==> src/rtl/perm8_pkg.sv <==
// Shared definitions for the perm8 inverse engine: FSM states, inverse nibble
// map and a forward-map helper for building round-trip reference words.
package perm8_pkg;

    typedef enum logic [1:0] {
        IDLE = 2'd0,
        RUN  = 2'd1,
        DONE = 2'd2
    } state_t;

    localparam int NIBBLES = 8;

    // INV_SRC[k] is the input nibble that lands in output nibble k after one inverse round.
    localparam int unsigned INV_SRC [NIBBLES] = '{4, 1, 0, 5, 6, 3, 2, 7};

    function automatic logic [31:0] perm8_fwd_word(input logic [31:0] x);
        return {x[31:28], x[19:16], x[15:12], x[3:0],
                x[23:20], x[27:24], x[7:4],   x[11:8]};
    endfunction

endpackage

==> src/rtl/perm8_inv.sv <==
// One combinational round of the inverse 32-bit nibble permutation.
module perm8_inv (
    input  logic [31:0] word_i,
    output logic [31:0] word_o
);
    import perm8_pkg::*;

    for (genvar gi = 0; gi < NIBBLES; gi++) begin : g_nib
        localparam int unsigned SRC = INV_SRC[gi];
        assign word_o[4*gi +: 4] = word_i[4*SRC +: 4];
    end

endmodule

==> src/rtl/perm8_inv_engine.sv <==
// Applies the inverse nibble permutation N times to one word, one round per
// clock, between an input and an output valid/ready handshake.
module perm8_inv_engine #(
    parameter int RND_W = 4
) (
    input  logic             CLK,
    input  logic             RST_N,
    input  logic             IN_VALID,
    output logic             IN_READY,
    input  logic [31:0]      D_IN,
    input  logic [RND_W-1:0] N_ROUNDS,
    output logic             OUT_VALID,
    input  logic             OUT_READY,
    output logic [31:0]      D_OUT,
    output logic             BUSY
);
    import perm8_pkg::*;

    state_t           state_q;
    logic [31:0]      work_q;
    logic [31:0]      work_d;
    logic [RND_W-1:0] cnt_q;
    logic [RND_W-1:0] cnt_d;
    logic             in_ready_q;
    logic             out_valid_q;
    logic             busy_q;

    perm8_inv u_inv (
        .word_i (work_q),
        .word_o (work_d)
    );

    assign cnt_d = cnt_q - RND_W'(1);

    // Handshake outputs are registered alongside the state so they track it exactly.
    always_ff @(posedge CLK) begin
        if (!RST_N) begin
            state_q     <= IDLE;
            work_q      <= '0;
            cnt_q       <= '0;
            in_ready_q  <= 1'b0;
            out_valid_q <= 1'b0;
            busy_q      <= 1'b0;
        end else begin
            case (state_q)
                IDLE: begin
                    if (in_ready_q && IN_VALID) begin
                        work_q     <= D_IN;
                        cnt_q      <= N_ROUNDS;
                        in_ready_q <= 1'b0;
                        busy_q     <= 1'b1;
                        if (N_ROUNDS == '0) begin
                            state_q     <= DONE;
                            out_valid_q <= 1'b1;
                        end else begin
                            state_q <= RUN;
                        end
                    end else begin
                        in_ready_q <= 1'b1;
                    end
                end
                RUN: begin
                    work_q <= work_d;
                    cnt_q  <= cnt_d;
                    if (cnt_q == RND_W'(1)) begin
                        state_q     <= DONE;
                        out_valid_q <= 1'b1;
                    end
                end
                DONE: begin
                    if (OUT_READY) begin
                        state_q     <= IDLE;
                        out_valid_q <= 1'b0;
                        busy_q      <= 1'b0;
                        in_ready_q  <= 1'b1;
                    end
                end
                default: begin
                    state_q     <= IDLE;
                    out_valid_q <= 1'b0;
                    busy_q      <= 1'b0;
                    in_ready_q  <= 1'b0;
                end
            endcase
        end
    end

    assign IN_READY  = in_ready_q;
    assign OUT_VALID = out_valid_q;
    assign D_OUT     = work_q;
    assign BUSY      = busy_q;

endmodule

==> config.mk <==
export PLATFORM = ihp-sg13g2
export DESIGN_NAME = perm8_inv_engine
export DESIGN_NICKNAME = d
export VERILOG_FILES = /design/src/rtl/perm8_pkg.sv /design/src/rtl/perm8_inv.sv /design/src/rtl/perm8_inv_engine.sv
export SDC_FILE = /design/constraint.sdc
export NUM_CORES = 1
export LEC_CHECK = 0
export ABC_AREA = 1
export BUFFER_PORTS_ARGS = -buffer_cell sg13g2_buf_2
export CORE_AREA = 18 18 119 122
export DETAILED_ROUTE_END_ITERATION = 8
export DIE_AREA = 0 0 137 140
export PLACE_DENSITY_LB_ADDON = 0.05
export SLEW_MARGIN = 10
export SYNTH_ARGS = -nofsm -noshare
export SYNTH_HDL_FRONTEND = slang
export SYNTH_SLANG_ARGS = --single-unit
==> constraint.sdc <==
create_clock -name CLK -period 0.87 [get_ports CLK]
set_input_delay 0.174 -clock CLK [delete_from_list [all_inputs] [get_ports CLK]]
set_output_delay 0.174 -clock CLK [all_outputs]
set_load 0.01 [all_outputs]
## Word level (Yosys, flattened, before mapping)

Cells that the tools add are included.

- Input port bits: 40
- Output and inout port bits: 35
- Register bits: 41
- Word-level logic and storage cells: 45

- Eq/ne operators: 7
- Mux-type cells: 19
- $add $sub $neg: 1
- Bitwise logic cells: 1
- Reductions and logical operators: 10

Operator list:

| cell | count |
|---|---|
| one-hot mux 32 bit (2 select lines) | 1 |
| 2-to-1 mux 32 bit | 1 |
| one-hot mux 1 bit (3 select lines) | 3 |
| AND reduction 3 bit | 3 |
| 2-to-1 mux 2 bit | 4 |
| inequality test 2 bit, second input constant | 4 |
| one-hot mux 4 bit (2 select lines) | 1 |
| 2-to-1 mux 1 bit | 7 |
| one-hot mux 2 bit (3 select lines) | 1 |
| equality test 4 x 1 -> 1 bit, second input constant | 1 |
| logical NOT 4 bit | 1 |
| 2-to-1 mux 4 bit | 1 |
| AND reduction 2 bit | 2 |
| AND reduction 4 bit | 1 |
| subtractor 4 x 1 -> 4 bit, second input constant | 1 |
| equality test 2 x 1 -> 1 bit, second input constant | 1 |
| equality test 2 bit, second input constant | 1 |
| logical NOT 2 bit | 1 |
| nonzero test 2 bit | 1 |
| logical AND 1 bit | 1 |
| NOT 1 bit | 1 |

## Longest topological paths before layout

Gate-level depths: netlist (run 1).

- Word-level depth: 4
- Gate-level depth with buffers: 8
- Depth with buffers taken out: 8

## Cells and area by module

Synthesis (run 1) repeated with hierarchy kept, for this count alone.

- Cells, all modules: 291
- Area total of the unflattened synthesis: 4301.9 um2

Modules (own cells, without submodules):

| module | seq. area each (um2) | times used | cells an instance | area an instance (um2) |
|---|---|---|---|---|
| perm8_inv_engine | 2008.5 | 1 | 259 | 4069.7 |
| perm8_inv | 0.0 | 1 | 32 | 232.2 |

## Worst setup path before layout (run 1)

OpenSTA, ideal clock, no wires.

- Path type: register to register
- Start point: reg state_q[1]
- End point: reg cnt_q[0]
- Period minus slack after synthesis: 0.850 ns
- Slack: 0.020 ns
- Arrival: 0.727 ns
- Data required time: 0.747 ns
- Stages on the path, launching flop included: 8
- Library setup time: 0.123 ns
- Buffers on the path: 2
- Cell sequence: dfrbpq_1 -> inv_1 -> nand2_1 -> buf_2 -> buf_4 -> nor2_1 -> a21oi_1 -> a21oi_1

- Cells in the longest elaborated chain, start to end: 3
- Elaborated cells between the ends (all ways): 6
- Classes of those cells: 2 x eq/ne; 1 x mux; 3 x reduce/logical

Ends and longest elaborated chain:

| what | RTL line | RTL |
|---|---|---|
| from (decl) | perm8_inv_engine.sv:19 | `state_t state_q;` |
| from (signal assigned) | perm8_inv_engine.sv:38 | `state_q <= IDLE;` |
| from (signal assigned) | perm8_inv_engine.sv:53 | `state_q <= DONE;` |
| from (signal assigned) | perm8_inv_engine.sv:56 | `state_q <= RUN;` |
| equality test 2 x 1 -> 1 bit / logical NOT 2 bit (equally long branches) | perm8_inv_engine.sv:45 | `case (state_q)` |
| nonzero test 2 bit (no line) / inequality test 2 bit (equally long branches) | -- |  |
| AND reduction 2 bit (no line) | -- |  |
| to (signal assigned) | perm8_inv_engine.sv:64 | `cnt_q <= cnt_d;` |
| to (decl) | perm8_inv_engine.sv:22 | `logic [RND_W-1:0] cnt_q;` |

Several ways; a longest one is shown, not always the timed one.
A chain may end at the register's enable or synchronous reset.

## Final worst setup path (run 1)

- Start point: reg state_q[1]
- End point: reg work_q[10] (netlist: D_OUT[10])

- Cells in the longest elaborated chain, start to end: 3
- Elaborated cells between the ends (all ways): 6
- Classes of those cells: 2 x eq/ne; 1 x mux; 3 x reduce/logical

Ends and longest elaborated chain:

| what | RTL line | RTL |
|---|---|---|
| equality test 2 x 1 -> 1 bit / logical NOT 2 bit (equally long branches) | perm8_inv_engine.sv:45 |  |
| nonzero test 2 bit (no line) / inequality test 2 bit (equally long branches) | -- |  |
| AND reduction 2 bit (no line) | -- |  |
| to (signal assigned) | perm8_inv_engine.sv:63 | `work_q <= work_d;` |
| to (decl) | perm8_inv_engine.sv:20 | `logic [31:0] work_q;` |

Several ways; a longest one is shown, not always the timed one. The select of a mux whose other input is x is not followed.

==> impl_metrics.py, run 1 <==
metrics = {
    "logic_synthesis": {
        "syn_avg_cell_area_sq_um": 15.55,
        "synthTopCellsByCount": "a21oi_1 (66), dfrbpq_1 (41), o21ai_1 (36), nor2b_1 (25), nand2_1 (20)",
        "synthDominantAreaCellType": "dfrbpq_1",
        "synthTopCellsByArea": "dfrbpq_1 (50%), a21oi_1 (15%), o21ai_1 (8.2%)",
        "yosysSeqAreaShare_pct": 50.46,
        "ys_warn_count": 1,
        "synth.most_common_cell": "a21oi_1",
        "synthFlopType": "dfrbpq_1",
        "synth_seq_cells": 41,
        "yosysTopAreaCellShare_pct": 50.46,
        "syn_inst": 256,
        "ys_types": 19,
        "netlist_area_sq_mm": 0.003981,
    },
    "sta": {
        "fmax_mhz": 1149,
        "finalCritPeriodShare_pct": 100.1,
        "period_needed_ps": 870.6,
        "timing.hold.ws_ps": 146.7,
        "finalSetupViolCount": 1,
        "drv_fanout": 0,
        "drv_slew": 0,
        "slew_headroom_pct": 93.24,
        "setup_ws_ps": -0.5648,
        "setup_tns_ps": -0.5648,
        "rsz0062_at_grt": "yes",
        "clock_skew_ps": 5.816,
        "hold_viol": 0,
        "worst_pin_slew_ps": 169.4,
    },
    "cells_and_area": {
        "drive_gt1_share_pct": 31.04,
        "diodes": 0,
        "instances_no_fill": 422,
        "synthToLayoutAreaGrowth_pct": 40.75,
        "nets": 457,
        "utilization_pct": 54.72,
        "finish.instance_area_sq_mm": 0.005603,
    },
    "critical_path": {
        "reg2reg_from": "state_q[1]",
        "end_kind": "flip-flop",
        "worstPathArrival_ps": 980,
        "rrSetupSlack_ps": -0.6,
        "crit_type": "flip-flop to flip-flop",
        "rr_worst_depth": 8,
        "crit_fanout": 8,
        "timing.rr.end": "D_OUT[10]",
        "critical_path.startpoint_type": "flip-flop",
        "cp.required_ps": 980,
    },
    "global_route": {
        "grt_use_total_pct": 5.999,
        "busiest_layer": "Metal2",
        "antenna_found_initial": 0,
        "overflow": 0,
        "grt_pass1_vias": 2129,
        "grt_max_degree": 9,
        "grt_first_pass_wirelength_mm": 12.92,
        "grt_use_metal3_pct": 9.261,
        "gr-usage-metal2_pct": 15.62,
        "use_metal4_pct": 0,
    },
    "outcome": {
        "status": "finished with violations",
        "violations": "setup timing",
    },
    "power_and_ir_drop": {
        "vdd_drop_max_v": 0.008586,
        "power.leakage_nw": 317.1,
        "finalPower_mw": 8.150,
        "power_density_mw_per_mm2": 1455,
    },
    "route": {
        "drc_errors": 0,
        "post_drt_wl_per_cell_microns": 19.34,
        "drt-total-wl_mm": 8.161,
        "num_vias": 1998,
        "first_pass_iters": 4,
        "antenna_left": 0,
        "vias_per_cell": 4.735,
        "drt_iter0_drc": 79,
    },
    "worst_hold_path": {
        "hold_start": "D_IN[6]",
        "min_path_type": "input pin to flip-flop",
        "hold_path_depth": 3,
        "worstHoldEndpoint": "D_OUT[6]",
    },
    "place": {
        "gp_congestion": 0.5158,
        "hpwl_mm": 6.438,
        "io_buffers": 74,
        "dp_cells": 400,
        "dp_slack_ps": -83.13,
        "place_area_sq_mm": 0.005129,
    },
    "clock_network": {
        "clkTransAtPathRegs_ps": 50,
        "cts_root_buf": "buf_4",
        "cts_tree": "done",
        "worst_skew_pair.late_latency_ps": 230,
        "clock_path_buffers": 2,
        "clkSinkCount": 41,
        "numCtsBuffers": 9,
        "cts_max_level": 3,
    },
    "die": {
        "coreArea_sq_mm": 0.01024,
        "die_area_sq_mm": 0.01918,
        "ioPinCount": 75,
        "num_rows": 27,
        "initial_core_util_pct": 38.88,
        "nWellTaps": 0,
        "die_x_microns": 137,
        "die_h_microns": 140,
    },
    "run": {
        "drv_cap": 0,
    },
}
## worst max-delay path, stage by stage, from the launching register on
cell,delay (ps)
dfrbpq_2,210
nor2_2,80
nand2_2,70
nand2_2,70
inv_8,50
buf_16,80
buf_16,70
o21ai_1,80
a21oi_1,40
## worst max path at each step
stage | from | endpoint | depth (start not counted)
floorplan | state_q[1] | cnt_q[0] | 7
global placement | state_q[1] | D_OUT[17] | 7
detailed placement | state_q[1] | D_OUT[14] | 7
CTS | state_q[0] | D_OUT[4] | 6
global route | state_q[1] | cnt_q[3] | 7
finish | state_q[1] | D_OUT[10] | 8
## per-layer routing
metal | wire [microns] | up-vias
Metal5 | 0 | -
Metal4 | 57 | 0
Metal3 | 3372 | 11
Metal2 | 4731 | 810
Metal1 | - | 1177
## state kept, by name (all words and copies together) (netlist names)
| name | flops |
|---|---|
| cnt_q | 4 |
| state_q | 2 |
| IN_READY | 1 |
| D_OUT | 32 |
| OUT_VALID | 1 |
| BUSY | 1 |
## area by class of cell
type | count | area [sq um]
clock buffer | 9 | 130.6
clock inverter | 7 | 38.10
fill | 625 | 4636
inverter | 18 | 117.9
multi-input combinational | 179 | 1620
sequential | 41 | 2012
tie | 41 | 297.6
timing repair buffer | 127 | 1386
## cells by family after synthesis
kind of cell           count (synthesis)  share of synthesized area, %
other                                  1                        0.1823
and+or+nand+nor                       77                         16.09
buffers and inverters                 35                         10.03
DFF                                   41                         50.46
AOI/OAI and AO/OA                    102                         23.25
## power breakdown
group	internal, mW	switching, mW
clock network	0.404	0.457
registers	3.41	0.276
logic	1.97	1.63
total	5.79	2.36
## cell usage in the layout (no fill, tap or decap), types with 3 or more instances in the layout
master | synthesis | layout
nor2_2 | 2 | 3
nand2_1 | 20 | 16
tiehi | 1 | 41
nand2_2 | 2 | 6
buf_2 | 4 | 81
inv_1 | 17 | 22
a21oi_1 | 66 | 65
buf_8 | 0 | 13
buf_1 | 4 | 27
o21ai_1 | 36 | 36
buf_4 | 6 | 13
dfrbpq_1 | 41 | 39
nor2b_1 | 25 | 20
nand3_1 | 4 | 4
nor2b_2 | 0 | 5
nor2_1 | 18 | 17
## timing repair
action	CTS	global route
endpoints found under the setup margin	40	41
hold buffers	0	0
hold endpoints to repair	0	0
setup buffers	1	5
gates resized for setup	10	36
pin swaps	1	6
No activity file was read; power rests on OpenSTA's default activity.
==> inputs of run 2 (changes only) <==
--- a/config.mk
+++ b/config.mk
@@ -8,9 +8,11 @@
 export ABC_AREA = 1
 export BUFFER_PORTS_ARGS = -buffer_cell sg13g2_buf_2
 export CORE_AREA = 18 18 119 122
+export CTS_BUF_LIST = sg13g2_buf_4 sg13g2_buf_8
 export DETAILED_ROUTE_END_ITERATION = 8
 export DIE_AREA = 0 0 137 140
 export PLACE_DENSITY_LB_ADDON = 0.05
+export SKIP_LAST_GASP = 1
 export SLEW_MARGIN = 10
 export SYNTH_ARGS = -nofsm -noshare
 export SYNTH_HDL_FRONTEND = slang
==> constraint.sdc (replaced) <==
create_clock -name CLK -period 0.9 [get_ports CLK]
set_input_delay 0.18 -clock CLK [delete_from_list [all_inputs] [get_ports CLK]]
set_output_delay 0.18 -clock CLK [all_outputs]
set_load 0.01 [all_outputs]
==> run 2 against run 1 <==
Against the previous run:
- the flow now finishes without violations
- final cell count fell by 1.4%
- largest cell class unchanged
- power fell by 8.7%
- sequential power decreased by 3%
- sequential share of layout area rose by 1.2 points
==> impl_metrics.py, run 2 (synthesis results as in run 1) <==
metrics = {
    "sta": {
        "period_needed_ps": 863.2,
        "finalSetupViolCount": 0,
        "finalCritPeriodShare_pct": 95.91,
        "hold_viol": 0,
        "drv_fanout": 0,
        "clock_skew_ps": 2.763,
        "slew_headroom_pct": 93.49,
        "rsz0062_at_grt": "yes",
        "fmax_mhz": 1158,
        "drv_slew": 0,
        "worst_pin_slew_ps": 163.2,
    },
    "clock_network": {
        "numCtsBuffers": 9,
        "worst_skew_pair.late_latency_ps": 230,
        "cts_max_level": 3,
        "clkSinkCount": 41,
        "cts_tree": "done",
        "cts_hold_buffers": 0,
        "cts_root_buf": "buf_4",
        "clock_path_buffers": 2,
        "clkTransAtPathRegs_ps": 50,
    },
    "route": {
        "drt-metal2-wl_mm": 4.703,
        "antenna_left": 0,
        "route.metal3.wl_mm": 3.426,
        "drt_iter0_drc": 101,
        "num_vias": 2021,
        "wl_metal4_microns": 2,
        "drt-total-wl_mm": 8.132,
        "drc_errors": 0,
        "first_pass_iters": 4,
        "post_drt_wl_per_cell_microns": 19.55,
        "vias_per_cell": 4.858,
    },
    "cells_and_area": {
        "fillers": 623,
        "finish.instance_area_sq_mm": 0.005425,
        "largest_reg_flops": 32,
        "ff_latch_area_sq_mm": 0.002012,
        "diodes": 0,
        "layout_commonest_cell": "buf_2",
        "multi_input_area_sq_mm": 0.001598,
        "nets": 451,
        "drive_gt1_share_pct": 29.57,
        "instances_no_fill": 416,
        "synthToLayoutAreaGrowth_pct": 36.28,
        "final_cell_mix": "buf_2 (81), a21oi_1 (64), tiehi (41), dfrbpq_1 (39), o21ai_1 (36)",
    },
    "critical_path": {
        "crit_type": "flip-flop to flip-flop",
        "crit_family": "simple AND/OR/NAND/NOR gates",
        "reg2reg_from": "state_q[0]",
        "cp.required_ps": 1010,
        "end_kind": "flip-flop",
        "worstPathArrival_ps": 980,
        "rr_worst_depth": 8,
        "crit_fanout": 7,
        "critPathSlowestCell": "dfrbpq_2",
        "cp_slowest_stage_delay_ps": 210,
        "cp.buffers_inverters": 3,
        "rrSetupSlack_ps": 40,
        "timing.rr.end": "D_OUT[16]",
        "path_cells": "nor2_2, nand2_2, nand2_2, inv_8, buf_8, buf_1, o21ai_1, a21oi_1",
        "cp_common_cell": "nand2_2",
        "critical_path.startpoint_type": "flip-flop",
    },
    "place": {
        "gp_congestion": 0.5057,
        "io_buffers": 74,
        "dp_cells": 398,
        "place_area_sq_mm": 0.005131,
        "hpwl_mm": 6.580,
    },
    "power_and_ir_drop": {
        "switchingPower_mw": 2.220,
        "intPower_mw": 5.218,
        "vdd_drop_max_v": 0.01308,
        "clkPwrFrac_pct": 11.2,
        "seqPwrFrac_pct": 48.0,
        "comb_power_share_pct": 40.8,
        "power.leakage_nw": 327.5,
        "power_density_mw_per_mm2": 1371,
        "switching_share_pct": 29.84,
    },
    "worst_hold_path": {
        "hold_path_depth": 3,
        "min_path_type": "input pin to flip-flop",
        "hold_start": "D_IN[29]",
        "worstHoldEndpoint": "D_OUT[29]",
    },
    "global_route": {
        "antenna_found_initial": 0,
        "grt_use_total_pct": 5.878,
        "grt_pass1_vias": 2034,
        "busiest_layer": "Metal2",
        "gr-usage-metal2_pct": 15.22,
        "overflow": 0,
        "grt_use_metal3_pct": 9.135,
        "use_metal4_pct": 0,
        "grt_first_pass_wirelength_mm": 12.48,
        "grt_max_degree": 9,
    },
    "die": {
        "die_area_sq_mm": 0.01918,
        "nWellTaps": 0,
        "num_rows": 27,
        "initial_core_util_pct": 38.88,
        "die_h_microns": 140,
        "coreArea_sq_mm": 0.01024,
        "die_x_microns": 137,
        "ioPinCount": 75,
    },
    "outcome": {
        "status": "complete, no violations",
    },
    "run": {
        "drv_cap": 0,
    },
}
run 2: what timing repair did:
action	in CTS	in global routing
endpoints found under the setup margin	32	36
pin swaps	0	3
gates cloned	0	0
setup buffers	0	2
resized for setup	5	23
run 2: area by class of cell:
class,instances,share of cell area (%)
clock buffers,9,2.408
clock inverters,7,0.7023
inverters,18,2.107
multi-input cells,179,29.46
flip-flops and latches,41,37.09
tie cells,41,5.485
repair buffers,121,22.74
run 2: worst max path at each step:
stage                    start         to  depth (start not counted)
floorplan           state_q[1]   cnt_q[0]                          7
global placement    state_q[1]  D_OUT[27]                          7
detailed placement    IN_VALID  D_OUT[15]                          8
CTS                   IN_READY  D_OUT[27]                          7
global route        state_q[0]  D_OUT[24]                          8
finish              state_q[0]  D_OUT[16]                          8
run 2: metrics by stage:
| stage | total power [mW] | util (%) | setup slack [ps] | setup TNS (ps) | hold WS, ps |
|---|---|---|---|---|---|
| after floorplan | 5.588 | - | 50.49 | 0 | 286.9 |
| after global placement | 6.393 | 50.12 | -56.49 | -823.9 | 274.0 |
| after detailed placement | 6.412 | 50.12 | -60.00 | -955.1 | 276.6 |
| after CTS | 7.277 | 51.85 | -7.581 | -7.581 | 136.5 |
| after global routing | 7.958 | 52.99 | -40.05 | -557.5 | 124.8 |
| final | 7.438 | 52.99 | 36.77 | 0 | 146.0 |
run 2: power groups by stage:
stage	logic (mW)	clock network (mW)	registers (mW)
global route	3.39	0.942	3.63
finish	3.03	0.832	3.57
global placement	2.80	0	3.60
CTS	2.83	0.866	3.58
detailed placement	2.81	0	3.60
floorplan	1.95	0	3.64
run 2: routing by layer:
| metal | part of all wire [%] | up-vias |
|---|---|---|
| Metal5 | 0 | - |
| Metal4 | 0.025 | 0 |
| Metal3 | 42 | 2 |
| Metal2 | 58 | 857 |
| Metal1 | - | 1162 |
run 2: worst reg2reg max path: cells and delay by family, from the launching register on:
kind | cells | stage delay [ps]
simple gates | 3 | 220
flops | 1 | 210
buf+inv | 3 | 190
compound gates | 2 | 120
==> inputs of run 3 (changes only) <==
==> constraint.sdc (replaced) <==
create_clock -name CLK -period 0.9 [get_ports CLK]
set_input_delay 0.225 -clock CLK [delete_from_list [all_inputs] [get_ports CLK]]
set_output_delay 0.225 -clock CLK [all_outputs]
set_load 0.01 [all_outputs]
==> run 3 against run 2 <==
Against the previous run:
- first-iteration DRC count up 5.9%
- maximum frequency decreased by 2.6%
- die area stayed put
- power increased by 9.4%
- via count is 2.1% higher
- global-route usage rose by 0.27 points
- core utilization grew 2.1 points
- non-clock buffer count increased by 9
- wire length up 3.2%
- critical endpoint is now D_OUT[0]
- highest routed layer unchanged
==> impl_metrics.py, run 3 (synthesis results as in run 1) <==
metrics = {
    "outcome": {
        "status": "complete, no violations",
    },
    "route": {
        "drt-total-wl_mm": 8.390,
        "drc_errors": 0,
        "drt_iter0_drc": 107,
        "first_pass_iters": 4,
        "post_drt_wl_per_cell_microns": 19.74,
        "vias_per_cell": 4.856,
        "num_vias": 2064,
        "antenna_left": 0,
    },
    "worst_hold_path": {
        "min_path_type": "input pin to flip-flop",
    },
    "critical_path": {
        "path_cells": "nor2_2, nand2_2, nand2_2, inv_8, buf_16, buf_16, o21ai_1, a21oi_1",
        "critPathSlowestCell": "dfrbpq_2",
        "cp.required_ps": 1010,
        "end_kind": "flip-flop",
        "critical_path.startpoint_type": "flip-flop",
        "crit_type": "flip-flop to flip-flop",
        "worstPathArrival_ps": 990,
        "cp.buffers_inverters": 3,
        "crit_fanout": 8,
        "crit_family": "simple AND/OR/NAND/NOR gates",
        "cp_slowest_stage_delay_ps": 210,
    },
    "sta": {
        "drv_fanout": 0,
        "setup_tns_ps": 0,
        "finalSetupViolCount": 0,
        "slew_headroom_pct": 93.10,
        "fmax_mhz": 1129,
        "timing.hold.ws_ps": 197.9,
        "worst_pin_slew_ps": 173.0,
        "drv_slew": 0,
        "period_needed_ps": 885.9,
        "rsz0062_at_grt": "yes",
        "finalCritPeriodShare_pct": 98.43,
        "hold_viol": 0,
        "clock_skew_ps": 5.181,
    },
    "power_and_ir_drop": {
        "power.leakage_nw": 318.6,
        "seqPwrFrac_pct": 43.9,
        "vdd_drop_max_v": 0.01390,
        "comb_power_share_pct": 45.9,
        "intPower_mw": 5.819,
        "power_density_mw_per_mm2": 1444,
        "clkPwrFrac_pct": 10.3,
        "switching_share_pct": 28.50,
        "switchingPower_mw": 2.320,
    },
    "global_route": {
        "use_metal4_pct": 0,
        "antenna_found_initial": 0,
        "grt_use_metal3_pct": 9.423,
        "grt_pass1_vias": 2172,
        "overflow": 0,
        "busiest_layer": "Metal2",
        "grt_use_total_pct": 6.145,
        "grt_max_degree": 9,
        "gr-usage-metal2_pct": 16.09,
        "grt_first_pass_wirelength_mm": 13.29,
    },
    "place": {
        "hpwl_mm": 6.701,
        "gp_congestion": 0.5091,
        "place_area_sq_mm": 0.005249,
        "io_buffers": 74,
        "dp_cells": 404,
    },
    "cells_and_area": {
        "largest_reg_flops": 32,
        "synthToLayoutAreaGrowth_pct": 41.61,
        "instances_no_fill": 425,
        "final_cell_mix": "buf_2 (79), a21oi_1 (66), tiehi (41), dfrbpq_1 (38), o21ai_1 (36)",
        "diodes": 0,
        "layout_commonest_cell": "buf_2",
        "nets": 460,
        "fillers": 620,
        "finish.instance_area_sq_mm": 0.005637,
        "drive_gt1_share_pct": 28.71,
    },
    "die": {
        "coreArea_sq_mm": 0.01024,
        "initial_core_util_pct": 38.88,
        "nWellTaps": 0,
        "ioPinCount": 75,
        "num_rows": 27,
        "die_h_microns": 140,
        "die_x_microns": 137,
        "die_area_sq_mm": 0.01918,
    },
    "run": {
        "drv_cap": 0,
    },
    "clock_network": {
        "cts_max_level": 3,
        "cts_root_buf": "buf_4",
        "numCtsBuffers": 9,
        "clkSinkCount": 41,
        "cts_tree": "done",
        "worst_skew_pair.late_latency_ps": 230,
        "clock_path_buffers": 2,
        "clkTransAtPathRegs_ps": 50,
    },
}
[run 3: worst reg2reg max path: stages, from the launching register on]
cell	delay [ps]
dfrbpq_2	210
nor2_2	70
nand2_2	70
nand2_2	70
inv_8	40
buf_16	80
buf_16	70
o21ai_1	90
a21oi_1	50
[run 3: power groups by stage]
| stage | clock network (mW) | registers, mW | logic [mW] |
|---|---|---|---|
| 2_1_floorplan | 0 | 3.64 | 1.95 |
| 3_3_place_gp | 0 | 3.59 | 3.15 |
| 3_5_place_dp | 0 | 3.60 | 3.17 |
| 4_1_cts | 0.871 | 3.58 | 3.22 |
| 5_1_grt | 0.949 | 3.63 | 4.09 |
| 6_report | 0.835 | 3.57 | 3.73 |
[run 3: timing repair]
item,in CTS,in global routing
pin swaps,1,6
hold endpoints to repair,0,0
endpoints found under the setup margin,36,35
hold buffers,0,0
setup buffers,2,6
gates resized for setup,7,18
[run 3: area by class of cell]
type	count	area [sq um]	share of cell area, %
clock buffer	9	130.6	2.317
clock inverter	7	38.10	0.6759
inverter	18	112.5	1.995
multi-input combinational	179	1586	28.13
sequential	41	2014	35.73
tie	41	297.6	5.278
timing repair buffer	130	1459	25.88
[run 3: final timing paths]
check / start / endpoint / slack [ps] / cells past startpoint
hold / removal: D_IN[31] / D_OUT[31] / 200 / 3
setup / recovery: state_q[0] / D_OUT[0] / 10 / 8
hold reg to reg: D_OUT[6] / D_OUT[6] / 280 / 2
setup reg to reg: state_q[0] / D_OUT[0] / 10 / 8
[run 3: routing by layer]
metal	share of wire [%]	vias to the layer above	routed length, microns
Metal5	0	-	0
Metal4	0.33	0	28
Metal3	43	8	3580
Metal2	57	871	4781
Metal1	-	1185	-
[run 3: per-stage QoR]
| step | power (mW) | worst slack (ps) | util (%) |
|---|---|---|---|
| 6_report | 8.139 | 14.12 | 55.06 |
| 5_1_grt | 8.669 | -59.69 | 55.06 |
| 4_1_cts | 7.670 | 0.7601 | 53.18 |
| 3_5_place_dp | 6.775 | -336.2 | 51.27 |
| 3_3_place_gp | 6.737 | -70.44 | 51.13 |
| 2_1_floorplan | 5.588 | 49.81 | - |
